$ cat config.mk
export PLATFORM = ihp-sg13g2
export DESIGN_NAME = ntt_intt_bfly_sched
export DESIGN_NICKNAME = d
export VERILOG_FILES = /design/src/rtl/ntt_intt_bfly_sched.sv
export SDC_FILE = /design/constraint.sdc
export NUM_CORES = 1
export LEC_CHECK = 0
export BUFFER_PORTS_ARGS = -buffer_cell sg13g2_buf_4
export CAP_MARGIN = 20
export CORE_UTILIZATION = 40
export CTS_CLUSTER_SIZE = 6
export DETAILED_ROUTE_END_ITERATION = 6
export GPL_ROUTABILITY_DRIVEN = 1
export SLEW_MARGIN = 20
export SYNTH_ARGS = -nofsm -noshare
export SYNTH_HDL_FRONTEND = slang
export SYNTH_SLANG_ARGS = --single-unit
$ cat constraint.sdc
create_clock -name clk -period 2.21 [get_ports clk]
set_input_delay 0.442 -clock clk [delete_from_list [all_inputs] [get_ports clk]]
set_output_delay 0.442 -clock clk [all_outputs]
set_load 0.005 [all_outputs]
$ cat src/rtl/ntt_intt_bfly_sched.sv
// Butterfly scheduler for one in-place NTT/INTT over 2**LOGN coefficients.
// Each RUN cycle issues one butterfly's operand read addresses and twiddle
// address. The write-back addresses are the read addresses delayed PIPE cycles.
// DRAIN holds off the next stage until that stage's last write has landed.
module ntt_intt_bfly_sched #(
  parameter int LOGN = 3,
  parameter int PIPE = 2
) (
  input  logic            clk,
  input  logic            rst,
  input  logic            start,
  input  logic            inv,
  output logic            busy,
  output logic            done,
  output logic [LOGN-1:0] rd_addr_a,
  output logic [LOGN-1:0] rd_addr_b,
  output logic            rd_en,
  output logic [LOGN-1:0] tf_addr,
  output logic            pe_inv,
  output logic [LOGN-1:0] wr_addr_a,
  output logic [LOGN-1:0] wr_addr_b,
  output logic            wr_en
);

  localparam int BPS = 1 << (LOGN - 1);
  localparam int JW  = (LOGN > 1) ? LOGN - 1 : 1;
  localparam int SW  = (LOGN > 1) ? $clog2(LOGN) : 1;
  localparam int DW  = (PIPE > 1) ? $clog2(PIPE) : 1;

  typedef enum logic [1:0] {
    ST_IDLE,
    ST_RUN,
    ST_DRAIN,
    ST_DONE
  } state_t;

  state_t          r_state, w_state_nxt;
  logic [SW-1:0]   r_s, w_s_nxt;
  logic [JW-1:0]   r_j, w_j_nxt;
  logic [DW-1:0]   r_d, w_d_nxt;
  logic            r_inv, w_inv_nxt;

  logic [LOGN-1:0] r_rd_a, r_rd_b, r_tf;
  logic            r_rd_en;

  logic [PIPE-1:0] r_dly_en;
  logic [LOGN-1:0] r_dly_a [PIPE];
  logic [LOGN-1:0] r_dly_b [PIPE];

  logic [SW-1:0]   w_e;
  logic [LOGN-1:0] w_jx, w_h, w_g, w_o, w_a, w_b, w_tf;

  // State register with stage, butterfly and drain counters and captured direction.
  always_ff @(posedge clk or posedge rst) begin
    if (rst) begin
      r_state <= ST_IDLE;
      r_s     <= '0;
      r_j     <= '0;
      r_d     <= '0;
      r_inv   <= 1'b0;
    end else begin
      // NOTE: state elements use non-blocking assignments so every register
      // samples the pre-edge values, independent of statement order.
      r_state <= w_state_nxt;
      r_s     <= w_s_nxt;
      r_j     <= w_j_nxt;
      r_d     <= w_d_nxt;
      r_inv   <= w_inv_nxt;
    end
  end

  // Next-state logic: walk stages, butterflies within a stage, then drain.
  always_comb begin
    // NOTE: every output of this block gets a default first, so no path
    // leaves a variable unassigned and no latch is inferred.
    w_state_nxt = r_state;
    w_s_nxt     = r_s;
    w_j_nxt     = r_j;
    w_d_nxt     = r_d;
    w_inv_nxt   = r_inv;
    case (r_state)
      ST_IDLE: begin
        if (start) begin
          w_state_nxt = ST_RUN;
          w_s_nxt     = '0;
          w_j_nxt     = '0;
          w_inv_nxt   = inv;
        end
      end
      ST_RUN: begin
        if (r_j == JW'(BPS - 1)) begin
          w_state_nxt = ST_DRAIN;
          w_d_nxt     = '0;
        end else begin
          w_j_nxt = r_j + 1'b1;
        end
      end
      ST_DRAIN: begin
        if (r_d == DW'(PIPE - 1)) begin
          if (r_s == SW'(LOGN - 1)) begin
            w_state_nxt = ST_DONE;
          end else begin
            w_state_nxt = ST_RUN;
            w_s_nxt     = r_s + 1'b1;
            w_j_nxt     = '0;
          end
        end else begin
          w_d_nxt = r_d + 1'b1;
        end
      end
      ST_DONE: begin
        w_state_nxt = ST_IDLE;
        w_inv_nxt   = 1'b0;
      end
      default: w_state_nxt = ST_IDLE;
    endcase
  end

  // Butterfly addressing. With e = log2(half-span), forward uses e = LOGN-1-s
  // and inverse uses e = s; the twiddle base 2**(LOGN-1-e) is then common to both.
  always_comb begin
    w_e  = r_inv ? r_s : (SW'(LOGN - 1) - r_s);
    w_jx = LOGN'(r_j);
    w_h  = LOGN'(1) << w_e;
    w_g  = w_jx >> w_e;
    w_o  = w_jx & (w_h - LOGN'(1));
    w_a  = ((w_g << w_e) << 1) | w_o;
    w_b  = w_a + w_h;
    w_tf = (LOGN'(1) << (SW'(LOGN - 1) - w_e)) + w_g;
  end

  // Registered read-side outputs; addresses are zeroed outside RUN.
  always_ff @(posedge clk or posedge rst) begin
    if (rst) begin
      r_rd_en <= 1'b0;
      r_rd_a  <= '0;
      r_rd_b  <= '0;
      r_tf    <= '0;
    end else begin
      r_rd_en <= (r_state == ST_RUN);
      r_rd_a  <= (r_state == ST_RUN) ? w_a  : '0;
      r_rd_b  <= (r_state == ST_RUN) ? w_b  : '0;
      r_tf    <= (r_state == ST_RUN) ? w_tf : '0;
    end
  end

  // Write-back delay line carrying {rd_en, rd_addr_a, rd_addr_b} PIPE cycles.
  always_ff @(posedge clk or posedge rst) begin
    if (rst) begin
      // NOTE: the delay line is reset entry by entry, so a reset drops in-flight
      // writes at once instead of replaying stale enables afterwards.
      r_dly_en <= '0;
      for (int i = 0; i < PIPE; i++) begin
        r_dly_a[i] <= '0;
        r_dly_b[i] <= '0;
      end
    end else begin
      r_dly_en[0] <= r_rd_en;
      r_dly_a[0]  <= r_rd_a;
      r_dly_b[0]  <= r_rd_b;
      for (int i = 1; i < PIPE; i++) begin
        r_dly_en[i] <= r_dly_en[i-1];
        r_dly_a[i]  <= r_dly_a[i-1];
        r_dly_b[i]  <= r_dly_b[i-1];
      end
    end
  end

  assign busy      = (r_state == ST_RUN) || (r_state == ST_DRAIN);
  assign done      = (r_state == ST_DONE);
  assign pe_inv    = r_inv;
  assign rd_en     = r_rd_en;
  assign rd_addr_a = r_rd_a;
  assign rd_addr_b = r_rd_b;
  assign tf_addr   = r_tf;
  assign wr_en     = r_dly_en[PIPE-1];
  assign wr_addr_a = r_dly_a[PIPE-1];
  assign wr_addr_b = r_dly_b[PIPE-1];

endmodule

==> impl_results.html, run 1 <==
<table>
<tr><th>Metric</th><th>Value</th></tr>
<tr><th colspan="2">Clock network</th></tr>
<tr><td>Clock sink count</td><td>32</td></tr>
<tr><td>Clk root buf</td><td>buf_4</td></tr>
<tr><td>Post-CTS Resized</td><td>0</td></tr>
<tr><td>Worst-path clk slew</td><td>40 ps</td></tr>
<tr><td>Setup repair bufs after CTS</td><td>0</td></tr>
<tr><td>H-tree levels</td><td>3</td></tr>
<tr><td>CTS max path bufs</td><td>2</td></tr>
<tr><td>Clock latency at the later pin of the worst-skew pair</td><td>210 ps</td></tr>
<tr><td>Clock buffer count from CTS</td><td>9</td></tr>
<tr><td>CTS Hold Buffers Added</td><td>0</td></tr>
<tr><td>Clock tree from TritonCTS</td><td>built</td></tr>
<tr><th colspan="2">Power</th></tr>
<tr><td>Share of power burned in registers</td><td>59.7%</td></tr>
<tr><td>Total power draw</td><td>1986 µW</td></tr>
<tr><td>Power density cells</td><td>685.0 nW/µm²</td></tr>
<tr><td>Switching component of the power</td><td>450.4 µW</td></tr>
<tr><td>Total internal power</td><td>1535 µW</td></tr>
<tr><td>Switching power as a share of total power</td><td>22.68%</td></tr>
<tr><td>Static leakage</td><td>0.2112 µW</td></tr>
<tr><td>Fraction of power consumed by the clock network</td><td>13.6%</td></tr>
<tr><td>Worst vdd ir</td><td>0.005069 V</td></tr>
<tr><td>Logic pwr share</td><td>26.6%</td></tr>
<tr><th colspan="2">Detailed routing</th></tr>
<tr><td>Detail-routed net length per standard cell</td><td>22.14 µm</td></tr>
<tr><td>Vias</td><td>910</td></tr>
<tr><td>Antenna Nets Post-Route</td><td>0</td></tr>
<tr><td>Number of vias per cell after detailed routing</td><td>5.759</td></tr>
<tr><td>Number of DRC violations after detailed routing</td><td>0</td></tr>
<tr><td>WL final</td><td>3.498 mm</td></tr>
<tr><td>Initial DRC count</td><td>27</td></tr>
<tr><td>Number of detailed-routing iterations run before antenna repair</td><td>4</td></tr>
<tr><th colspan="2">Worst hold path</th></tr>
<tr><td>Hold Startpoint</td><td>r_dly_a[4]</td></tr>
<tr><td>Min-Delay Endpoint</td><td>wr_addr_a[1]</td></tr>
<tr><td>Number of cells on the worst hold path</td><td>0</td></tr>
<tr><td>Hold Path Class</td><td>flop to flop</td></tr>
<tr><th colspan="2">Placement</th></tr>
<tr><td>Post-detailed-placement half-perimeter wirelength</td><td>2.731 mm</td></tr>
<tr><td>DP Cell Count</td><td>149</td></tr>
<tr><td>GP Congestion</td><td>0.4831</td></tr>
<tr><td># port buffers</td><td>23</td></tr>
<tr><th colspan="2">Logic synthesis</th></tr>
<tr><td>Largest cells by area after synthesis</td><td>dfrbpq_1, buf_16, o21ai_1</td></tr>
<tr><td>Warning count from the yosys run</td><td>1</td></tr>
<tr><td>Cells after synthesis</td><td>128</td></tr>
<tr><td>Sequential-to-total area share from yosys stat</td><td>60.63%</td></tr>
<tr><td>Synthesis-stage register bit count</td><td>32</td></tr>
<tr><td>Share of Yosys cell area claimed by the top area cell type</td><td>60.63%</td></tr>
<tr><td>Post-Synthesis Cell Area</td><td>2586 µm²</td></tr>
<tr><td>Synth Area per Inst</td><td>20.20 µm²</td></tr>
<tr><td>Number of distinct library cells after synthesis</td><td>28</td></tr>
<tr><td>Number of nets produced by synthesis</td><td>132</td></tr>
<tr><td>Library cell with the largest summed area after synthesis</td><td>dfrbpq_1</td></tr>
<tr><td>Most used standard cells in the synthesized netlist</td><td>dfrbpq_1, o21ai_1, a21oi_1</td></tr>
<tr><td>Most instantiated flip-flop cell in the synthesis netlist</td><td>dfrbpq_1</td></tr>
<tr><td>Count leader, synth</td><td>dfrbpq_1</td></tr>
<tr><th colspan="2">Global route</th></tr>
<tr><td>Largest net degree at the start of global routing</td><td>9</td></tr>
<tr><td>Overall overflow remaining after global route</td><td>0</td></tr>
<tr><td>Total routing usage reported by global routing</td><td>3.905%</td></tr>
<tr><td>Metal4 routing resource usage after global routing</td><td>0%</td></tr>
<tr><td>GR Layer Usage Metal2</td><td>9.979%</td></tr>
<tr><td>Via count of the first global-routing pass</td><td>926</td></tr>
<tr><td>Metal3 usage</td><td>6.130%</td></tr>
<tr><td>First-pass GRT wire length</td><td>5.745 mm</td></tr>
<tr><td>Antenna violations before repair</td><td>0</td></tr>
<tr><td>Top Usage Layer GRT</td><td>Metal2</td></tr>
<tr><th colspan="2">STA</th></tr>
<tr><td>Count of final hold-check violations</td><td>0</td></tr>
<tr><td>Pins over their fanout limit</td><td>0</td></tr>
<tr><td>Final setup skew</td><td>1.371 ps</td></tr>
<tr><td>Worst-Margin Slew</td><td>217.7 ps</td></tr>
<tr><td>Worst slew margin</td><td>91.32%</td></tr>
<tr><td>Fin Hold WS</td><td>194.1 ps</td></tr>
<tr><td>Total negative slack for setup checks</td><td>0 ps</td></tr>
<tr><td>Final worst-path cycle share</td><td>60.14%</td></tr>
<tr><td>RSZ-0062 raised after global routing</td><td>no</td></tr>
<tr><td>Final period demand of the worst path</td><td>1329 ps</td></tr>
<tr><td>Highest achievable clock rate</td><td>752.4 MHz</td></tr>
<tr><td>Final count of pins violating max slew</td><td>0</td></tr>
<tr><td>Total setup violations reported at the end of the flow</td><td>0</td></tr>
<tr><th colspan="2">Flow run</th></tr>
<tr><td>Max capacitance violation total</td><td>0</td></tr>
<tr><th colspan="2">Cells and area</th></tr>
<tr><td>Fraction of final layout cells with drive strength greater than 1</td><td>23.42%</td></tr>
<tr><td>Final layout net count</td><td>164</td></tr>
<tr><td>Fraction of the core area covered by cells at the end of the flow</td><td>48.13%</td></tr>
<tr><td>Antenna cells</td><td>0</td></tr>
<tr><td>Filler cell count</td><td>349</td></tr>
<tr><td>Number of non-filler instances in the completed layout</td><td>158</td></tr>
<tr><td>Area delta synth-&gt;final</td><td>12.14%</td></tr>
<tr><td>Multi-input combinational cell area</td><td>725.8 µm²</td></tr>
<tr><td>Register cell area after layout</td><td>1568 µm²</td></tr>
<tr><th colspan="2">Floorplan</th></tr>
<tr><td>Placeable core region</td><td>6024 µm²</td></tr>
<tr><td>Total number of placement rows</td><td>20</td></tr>
<tr><td>Starting density of the core</td><td>42.92%</td></tr>
<tr><td>Die footprint</td><td>13,320 µm²</td></tr>
<tr><td>Number of top-level pins</td><td>24</td></tr>
<tr><td>Die boundary height</td><td>115.4 µm</td></tr>
<tr><td>N_taps</td><td>0</td></tr>
<tr><td>Die Width</td><td>115.4 µm</td></tr>
<tr><th colspan="2">Run status</th></tr>
<tr><td>Status</td><td>complete, no violations</td></tr>
<tr><th colspan="2">Worst setup path</th></tr>
<tr><td>Worst setup path class</td><td>flop to output pin</td></tr>
<tr><td>Startpoint class of the critical path</td><td>flop</td></tr>
<tr><td>Highest net fanout along the worst path</td><td>7</td></tr>
<tr><td>Data arrival time of the worst path</td><td>890 ps</td></tr>
<tr><td>Worst-case register-to-register setup slack</td><td>1220 ps</td></tr>
<tr><td>R2r worst-path depth</td><td>5</td></tr>
<tr><td>Required time of the critical path</td><td>1770 ps</td></tr>
<tr><td>Worst setup EP type</td><td>output pin</td></tr>
<tr><td>Beginning of the worst register-to-register path</td><td>r_s[0]</td></tr>
<tr><td>Reg2Reg Capture Point</td><td>rd_addr_b[1]</td></tr>
</table>
[area by class of cell]
type                       count  share of cell area [%]
inverter                       7                   1.377
clock buffer                   9                   4.506
timing repair buffer          37                   15.02
multi-input combinational     73                   25.03
sequential                    32                   54.07
[cells in the final DEF (no fill, tap or decap)]
| master | count |
|---|---|
| xnor2_1 | 2 |
| nor2_2 | 1 |
| mux2_1 | 1 |
| a22oi_1 | 3 |
| buf_1 | 14 |
| inv_2 | 1 |
| nand2b_1 | 3 |
| nand3b_1 | 4 |
| nor2b_2 | 1 |
| a21oi_1 | 9 |
| inv_1 | 6 |
| nor4_2 | 2 |
| a21o_1 | 2 |
| or2_1 | 4 |
| o21ai_1 | 10 |
| nand2_1 | 5 |
| nor3_1 | 4 |
| buf_4 | 32 |
| nand3_1 | 4 |
| nor2_1 | 8 |
| a221oi_1 | 1 |
| and2_1 | 4 |
| nand4_1 | 2 |
| dfrbpq_1 | 32 |
| nor2b_1 | 3 |
[how the worst max path moves through the flow]
stage | end | from | cells past startpoint | slack (ps)
4_1_cts | busy | r_state[1] | 4 | 860
3_3_place_gp | tf_addr[0] | rst | 4 | 1020
2_1_floorplan | pe_inv | rst | 1 | 1010
6_report | busy | r_state[1] | 4 | 880
5_1_grt | busy | r_state[1] | 4 | 790
3_5_place_dp | tf_addr[0] | rst | 4 | 980
[stage by stage]
| step | setup slack [ps] | area (µm²) |
|---|---|---|
| 5_1_grt | 788.2 | 2899 |
| 2_1_floorplan | 1006 | 2586 |
| 3_5_place_dp | 979.2 | 2769 |
| 4_1_cts | 859.1 | 2899 |
| 3_3_place_gp | 1023 | 2769 |
| 6_report | 880.8 | 2899 |
[logic make-up (layout without fill, tap and decap cells)]
| group | after synthesis | after routing | synth area share, % |
|---|---|---|---|
| and+or+nand+nor | 45 | 45 | 16.77 |
| DFF | 32 | 32 | 60.63 |
| AOI/OAI and AO/OA | 25 | 25 | 9.470 |
| buffers and inverters | 23 | 53 | 11.30 |
| xor gates and xnor gates | 2 | 2 | 1.123 |
| muxes | 1 | 1 | 0.7018 |
[sequential cells by signal, summed over array words and instances (netlist names)]
register   count
pe_inv         1
r_d            1
r_dly_a        3
r_dly_b        3
r_dly_en       2
r_j            2
r_s            2
r_state        2
rd_addr_a      3
rd_addr_b      3
rd_en          1
tf_addr        3
wr_addr_a      3
wr_addr_b      3
[worst max-delay path, cell delays in order, from the launching register on]
cell and delay (ps):
dfrbpq_1 240, buf_1 160, nand2b_1 130, nand2_1 70, buf_4 80
[per-layer routing]
metal   wire length (µm)  up-vias  part of all wire [%]
Metal2              1935      395                    55
Metal1                 -      509                     -
Metal3              1546        6                    44
Metal4                16        0                  0.46
Metal5                 0        -                     0
[power by group through the flow]
stage,Combinational (µW),Sequential (µW),Clock [µW]
final,529,1190,270
after global routing,589,1210,305
after CTS,537,1190,282
after detailed placement,535,1200,0
after global placement,529,1190,0
after floorplan,413,1160,0
No activity file was read; power rests on OpenSTA's default activity.
==> run 2, diff against run 1 <==
clock period = 1.2 ns   (was 2.21 ns; I/O delays follow)
==> impl_results.html, run 2 (synthesized netlist as in run 1, its figures left out) <==
<table>
<tr><th>Metric</th><th>Value</th></tr>
<tr><th colspan="2">Run status</th></tr>
<tr><td>Status</td><td>complete, no violations</td></tr>
<tr><th colspan="2">Floorplan</th></tr>
<tr><td>N_taps</td><td>0 (unchanged)</td></tr>
<tr><td>Die boundary height</td><td>115.4 µm (unchanged)</td></tr>
<tr><td>Total number of placement rows</td><td>20 (unchanged)</td></tr>
<tr><td>Placeable core region</td><td>6024 µm² (unchanged)</td></tr>
<tr><td>Die footprint</td><td>13,320 µm² (unchanged)</td></tr>
<tr><td>Die Width</td><td>115.4 µm (unchanged)</td></tr>
<tr><td>Number of top-level pins</td><td>24 (unchanged)</td></tr>
<tr><td>Starting density of the core</td><td>42.92% (unchanged)</td></tr>
<tr><th colspan="2">Placement</th></tr>
<tr><td>GP Congestion</td><td>0.4765 (-1.4%)</td></tr>
<tr><td># port buffers</td><td>23 (unchanged)</td></tr>
<tr><td>Post-detailed-placement half-perimeter wirelength</td><td>2.719 mm (-0.43%)</td></tr>
<tr><td>Instance area after placement</td><td>2769 µm² (unchanged)</td></tr>
<tr><th colspan="2">Global route</th></tr>
<tr><td>Via count of the first global-routing pass</td><td>934 (+0.86%)</td></tr>
<tr><td>Overall overflow remaining after global route</td><td>0 (unchanged)</td></tr>
<tr><td>Antenna violations before repair</td><td>0 (unchanged)</td></tr>
<tr><td>Total routing usage reported by global routing</td><td>3.815% (-0.090 points)</td></tr>
<tr><td>Largest net degree at the start of global routing</td><td>9 (unchanged)</td></tr>
<tr><td>First-pass GRT wire length</td><td>5.508 mm (-4.1%)</td></tr>
<tr><th colspan="2">STA</th></tr>
<tr><td>Final count of pins violating max slew</td><td>0 (unchanged)</td></tr>
<tr><td>Final period demand of the worst path</td><td>1063 ps</td></tr>
<tr><td>Total setup violations reported at the end of the flow</td><td>0 (unchanged)</td></tr>
<tr><td>Final worst-path cycle share</td><td>88.61%</td></tr>
<tr><td>Worst slew margin</td><td>91.54% (+0.22 points)</td></tr>
<tr><td>Total negative slack for setup checks</td><td>0 ps (unchanged)</td></tr>
<tr><td>Highest achievable clock rate</td><td>940.4 MHz</td></tr>
<tr><td>Worst-Margin Slew</td><td>212.2 ps (-5.464 ps)</td></tr>
<tr><td>Count of final hold-check violations</td><td>0 (unchanged)</td></tr>
<tr><td>RSZ-0062 raised after global routing</td><td>no</td></tr>
<tr><td>Pins over their fanout limit</td><td>0 (unchanged)</td></tr>
<tr><td>Final setup skew</td><td>2.425 ps (+1.054 ps)</td></tr>
<tr><th colspan="2">Clock network</th></tr>
<tr><td>Clock sink count</td><td>32 (unchanged)</td></tr>
<tr><td>Clock latency at the later pin of the worst-skew pair</td><td>210 ps (about the same)</td></tr>
<tr><td>Worst-path clk slew</td><td>40 ps (about the same)</td></tr>
<tr><td>Clock buffer count from CTS</td><td>9 (unchanged)</td></tr>
<tr><td>CTS Hold Buffers Added</td><td>0 (unchanged)</td></tr>
<tr><td>Clk root buf</td><td>buf_4</td></tr>
<tr><td>Setup repair bufs after CTS</td><td>0 (unchanged)</td></tr>
<tr><td>Clock tree from TritonCTS</td><td>built</td></tr>
<tr><td>Post-CTS Resized</td><td>0 (unchanged)</td></tr>
<tr><td>H-tree levels</td><td>3 (unchanged)</td></tr>
<tr><td>CTS max path bufs</td><td>2 (unchanged)</td></tr>
<tr><th colspan="2">Worst setup path</th></tr>
<tr><td>Required time of the critical path</td><td>960 ps (-810 ps)</td></tr>
<tr><td>Worst setup path class</td><td>flop to output pin</td></tr>
<tr><td>Startpoint class of the critical path</td><td>flop</td></tr>
<tr><td>Worst setup EP type</td><td>output pin</td></tr>
<tr><td>Highest net fanout along the worst path</td><td>8 (+1)</td></tr>
<tr><td>Data arrival time of the worst path</td><td>820 ps (-70 ps)</td></tr>
<tr><th colspan="2">Cells and area</th></tr>
<tr><td>Filler cell count</td><td>338 (-3.2%)</td></tr>
<tr><td>Most frequent cells in the layout</td><td>buf_4, dfrbpq_1, buf_1</td></tr>
<tr><td>Final layout net count</td><td>164 (unchanged)</td></tr>
<tr><td>Fraction of final layout cells with drive strength greater than 1</td><td>23.42% (unchanged)</td></tr>
<tr><td>Fraction of the core area covered by cells at the end of the flow</td><td>48.13% (unchanged)</td></tr>
<tr><td>Area delta synth-&gt;final</td><td>12.14% (unchanged)</td></tr>
<tr><td>Final standard cell area without fillers</td><td>2899 µm² (unchanged)</td></tr>
<tr><td>Antenna cells</td><td>0 (unchanged)</td></tr>
<tr><th colspan="2">Detailed routing</th></tr>
<tr><td>Initial DRC count</td><td>73 (+170%)</td></tr>
<tr><td>Number of DRC violations after detailed routing</td><td>0 (unchanged)</td></tr>
<tr><td>WL final</td><td>3.498 mm (unchanged)</td></tr>
<tr><td>Antenna Nets Post-Route</td><td>0 (unchanged)</td></tr>
<tr><td>Number of detailed-routing iterations run before antenna repair</td><td>4 (unchanged)</td></tr>
<tr><td>Vias</td><td>942 (+3.5%)</td></tr>
<tr><td>Detail-routed net length per standard cell</td><td>22.14 µm (unchanged)</td></tr>
<tr><td>Number of vias per cell after detailed routing</td><td>5.962 (+3.5%)</td></tr>
<tr><th colspan="2">Power</th></tr>
<tr><td>Power density cells</td><td>1258 nW/µm² (+84%)</td></tr>
<tr><td>Static leakage</td><td>0.2136 µW (+1.1%)</td></tr>
<tr><td>Worst vdd ir</td><td>0.007324 V (+44%)</td></tr>
<tr><th colspan="2">Worst hold path</th></tr>
<tr><td>Hold Path Class</td><td>flop to flop</td></tr>
<tr><th colspan="2">Flow run</th></tr>
<tr><td>Max capacitance violation total</td><td>0 (unchanged)</td></tr>
</table>
-- run 2: critical path: stages (launching register included) --
cell      delay, ps
dfrbpq_1        240
buf_1           170
and2_1          120
buf_4            80
-- run 2: path summary, 6_finish.rpt --
kind / from / end / slack (ps) / cells past startpoint
setup / recovery: r_state[0] / done / 140 / 3
hold / removal: r_dly_a[5] / wr_addr_a[2] / 200 / 0
setup reg to reg: r_s[1] / rd_addr_b[0] / 340 / 4
hold reg to reg: r_dly_a[5] / wr_addr_a[2] / 200 / 0
max in group asynchronous: rst / r_d / 560 / 3
min in group asynchronous: rst / wr_addr_a[2] / 360 / 2
-- run 2: area by class of cell --
class | count | area [µm²] | share of cell area, %
clock buffer | 9 | 130.6 | 4.506
multi-input combinational | 73 | 725.8 | 25.03
sequential | 32 | 1568 | 54.07
timing repair buffer | 37 | 435.5 | 15.02
inverter | 7 | 39.92 | 1.377
-- run 2: per-stage QoR --
step	setup slack [ps]	total power [µW]	std cells	hold slack (ps)
2_1_floorplan	198.1	2893	128	183.6
3_3_place_gp	350.4	3165	149	184.7
3_5_place_dp	337.8	3192	149	187.2
4_1_cts	117.4	3692	158	197.2
5_1_grt	45.94	3854	158	198.0
6_report	136.7	3647	158	196.4
-- run 2: where the power goes --
group | internal (µW) | switching, µW
sequential | 2030 | 151
clock | 273 | 218
combinational | 525 | 450
total | 2830 | 819
-- run 2: metal layers --
metal | up-vias | global-route usage [%] | wire (µm) | share of wire [%]
Metal1 | 514 | - | - | -
Metal2 | 400 | 10.05 | 1856 | 53
Metal3 | 28 | 5.764 | 1515 | 43
Metal4 | 0 | 0 | 125 | 3.6
Metal5 | - | 0 | 0 | 0
==> run 3, diff against run 2 <==
clock period = 1.3 ns   (was 1.2 ns; I/O delays follow)
==> impl_results.html, run 3 (synthesized netlist as in run 1, its figures left out) <==
<table>
<tr><th>Metric</th><th>Value</th></tr>
<tr><th colspan="2">Clock network</th></tr>
<tr><td>CTS max path bufs</td><td>2 (unchanged)</td></tr>
<tr><td>CTS Hold Buffers Added</td><td>0 (unchanged)</td></tr>
<tr><td>Setup repair bufs after CTS</td><td>0 (unchanged)</td></tr>
<tr><td>Worst-path clk slew</td><td>40 ps (about the same)</td></tr>
<tr><td>Post-CTS Resized</td><td>0 (unchanged)</td></tr>
<tr><td>Clock tree from TritonCTS</td><td>built</td></tr>
<tr><td>Clock sink count</td><td>32 (unchanged)</td></tr>
<tr><td>Clk root buf</td><td>buf_4</td></tr>
<tr><td>Clock buffer count from CTS</td><td>9 (unchanged)</td></tr>
<tr><td>Clock latency at the later pin of the worst-skew pair</td><td>210 ps (about the same)</td></tr>
<tr><td>H-tree levels</td><td>3 (unchanged)</td></tr>
<tr><th colspan="2">Global route</th></tr>
<tr><td>Via count of the first global-routing pass</td><td>944 (+1.1%)</td></tr>
<tr><td>First-pass GRT wire length</td><td>5.853 mm (+6.3%)</td></tr>
<tr><td>Overall overflow remaining after global route</td><td>0 (unchanged)</td></tr>
<tr><td>Antenna violations before repair</td><td>0 (unchanged)</td></tr>
<tr><td>Largest net degree at the start of global routing</td><td>9 (unchanged)</td></tr>
<tr><td>Total routing usage reported by global routing</td><td>4.011% (+0.20 points)</td></tr>
<tr><th colspan="2">Worst setup path</th></tr>
<tr><td>Critical path's slowest cell</td><td>dfrbpq_1</td></tr>
<tr><td>Critical path buffers and inverters</td><td>2 (unchanged)</td></tr>
<tr><td>Worst setup EP type</td><td>output pin</td></tr>
<tr><td>R2r worst-path depth</td><td>5 (+1)</td></tr>
<tr><td>Cell breakdown of the critical path</td><td>buf_1 &gt; and2_1 &gt; buf_4</td></tr>
<tr><td>Data arrival time of the worst path</td><td>800 ps (-20 ps)</td></tr>
<tr><td>Number of cells on the critical path</td><td>3 (unchanged)</td></tr>
<tr><td>Required time of the critical path</td><td>1040 ps (+80 ps)</td></tr>
<tr><td>Startpoint class of the critical path</td><td>flop</td></tr>
<tr><td>Highest net fanout along the worst path</td><td>7 (-1)</td></tr>
<tr><td>Peak per-stage delay on the critical path</td><td>220 ps (-20 ps)</td></tr>
<tr><td>Family with the most delay on the worst path</td><td>buffers and inverters</td></tr>
<tr><td>Worst setup path class</td><td>flop to output pin</td></tr>
<tr><th colspan="2">Detailed routing</th></tr>
<tr><td>Number of detailed-routing iterations run before antenna repair</td><td>4 (unchanged)</td></tr>
<tr><td>Detail-routed net length per standard cell</td><td>22.59 µm (+2.1%)</td></tr>
<tr><td>WL final</td><td>3.615 mm (+3.3%)</td></tr>
<tr><td>Initial DRC count</td><td>71 (-2.7%)</td></tr>
<tr><td>Vias</td><td>953 (+1.2%)</td></tr>
<tr><td>Number of DRC violations after detailed routing</td><td>0 (unchanged)</td></tr>
<tr><td>Antenna Nets Post-Route</td><td>0 (unchanged)</td></tr>
<tr><td>Number of vias per cell after detailed routing</td><td>5.956 (about the same)</td></tr>
<tr><th colspan="2">Cells and area</th></tr>
<tr><td>Most frequent cells in the layout</td><td>buf_4, dfrbpq_1, buf_1</td></tr>
<tr><td>Area delta synth-&gt;final</td><td>12.70%</td></tr>
<tr><td>Fraction of final layout cells with drive strength greater than 1</td><td>23.13% (-0.29 points)</td></tr>
<tr><td>Final standard cell area without fillers</td><td>2914 µm² (+0.50%)</td></tr>
<tr><td>Number of non-filler instances in the completed layout</td><td>160 (+1.3%)</td></tr>
<tr><td>Fraction of the core area covered by cells at the end of the flow</td><td>48.37% (+0.24 points)</td></tr>
<tr><td>Final layout net count</td><td>166 (+1.2%)</td></tr>
<tr><td>Antenna cells</td><td>0 (unchanged)</td></tr>
<tr><td>Filler cell count</td><td>345 (+2.1%)</td></tr>
<tr><th colspan="2">Placement</th></tr>
<tr><td>Post-detailed-placement half-perimeter wirelength</td><td>2.769 mm (+1.8%)</td></tr>
<tr><td># port buffers</td><td>23 (unchanged)</td></tr>
<tr><td>Instance area after placement</td><td>2783 µm² (+0.52%)</td></tr>
<tr><td>GP Congestion</td><td>0.4927 (+3.4%)</td></tr>
<tr><td>DP Cell Count</td><td>151 (+1.3%)</td></tr>
<tr><th colspan="2">Worst hold path</th></tr>
<tr><td>Hold Path Class</td><td>flop to flop</td></tr>
<tr><td>Number of cells on the worst hold path</td><td>0 (unchanged)</td></tr>
<tr><th colspan="2">STA</th></tr>
<tr><td>Total negative slack for setup checks</td><td>0 ps (unchanged)</td></tr>
<tr><td>Final worst-path cycle share</td><td>81.50%</td></tr>
<tr><td>RSZ-0062 raised after global routing</td><td>no</td></tr>
<tr><td>Worst slew margin</td><td>91.11% (-0.43 points)</td></tr>
<tr><td>Worst-Margin Slew</td><td>222.9 ps (+10.72 ps)</td></tr>
<tr><td>Pins over their fanout limit</td><td>0 (unchanged)</td></tr>
<tr><td>Final setup skew</td><td>3.519 ps (+1.094 ps)</td></tr>
<tr><td>Total setup violations reported at the end of the flow</td><td>0 (unchanged)</td></tr>
<tr><td>Count of final hold-check violations</td><td>0 (unchanged)</td></tr>
<tr><td>Final count of pins violating max slew</td><td>0 (unchanged)</td></tr>
<tr><td>Highest achievable clock rate</td><td>943.8 MHz</td></tr>
<tr><td>Final period demand of the worst path</td><td>1060 ps</td></tr>
<tr><th colspan="2">Floorplan</th></tr>
<tr><td>Placeable core region</td><td>6024 µm² (unchanged)</td></tr>
<tr><td>N_taps</td><td>0 (unchanged)</td></tr>
<tr><td>Starting density of the core</td><td>42.92% (unchanged)</td></tr>
<tr><td>Die boundary height</td><td>115.4 µm (unchanged)</td></tr>
<tr><td>Die Width</td><td>115.4 µm (unchanged)</td></tr>
<tr><td>Number of top-level pins</td><td>24 (unchanged)</td></tr>
<tr><td>Die footprint</td><td>13,320 µm² (unchanged)</td></tr>
<tr><td>Total number of placement rows</td><td>20 (unchanged)</td></tr>
<tr><th colspan="2">Power</th></tr>
<tr><td>Worst vdd ir</td><td>0.004340 V (-41%)</td></tr>
<tr><td>Static leakage</td><td>0.2103 µW (-1.6%)</td></tr>
<tr><td>Total power draw</td><td>3393 µW (-7.0%)</td></tr>
<tr><td>Power density cells</td><td>1165 nW/µm² (-7.4%)</td></tr>
<tr><th colspan="2">Flow run</th></tr>
<tr><td>Max capacitance violation total</td><td>0 (unchanged)</td></tr>
<tr><th colspan="2">Run status</th></tr>
<tr><td>Status</td><td>complete, no violations</td></tr>
</table>
run 3: final timing paths:
| path | end | start | slack, ps |
|---|---|---|---|
| worst max-delay path | done | r_state[0] | 240 |
| worst min-delay path | wr_addr_b[0] | r_dly_b[3] | 190 |
| worst max register to register | r_state[0] | r_state[1] | 340 |
| worst min register to register | wr_addr_b[0] | r_dly_b[3] | 190 |
| max in group asynchronous | r_s[1] | rst | 640 |
| min in group asynchronous | wr_addr_b[1] | rst | 360 |
run 3: per-stage QoR:
stage | hold slack (ps) | setup slack [ps]
finish | 192.2 | 240.4
global route | 193.8 | 178.9
detailed placement | 184.2 | 360.3
floorplan | 183.6 | 278.1
global placement | 184.7 | 410.5
CTS | 194.5 | 225.1
run 3: layout make-up:
class / instances / area, µm² / area share (%)
flip-flops and latches: 32 / 1568 / 53.80
repair buffers: 39 / 450.0 / 15.44
clock buffers: 9 / 130.6 / 4.483
multi-input cells: 73 / 725.8 / 24.91
inverters: 7 / 39.92 / 1.370
run 3: routing by layer:
layer   routed length (µm)  up-vias  GRT usage, %
Metal1                   -      515             -
Metal2                1966      420         10.43
Metal3                1573       18         6.052
Metal4                  74        0        0.1401
Metal5                   0        -             0
run 3: power by group:
part	switching [µW]	internal [µW]
logic	432	490
clock network	209	252
registers	137	1870
total	778	2620
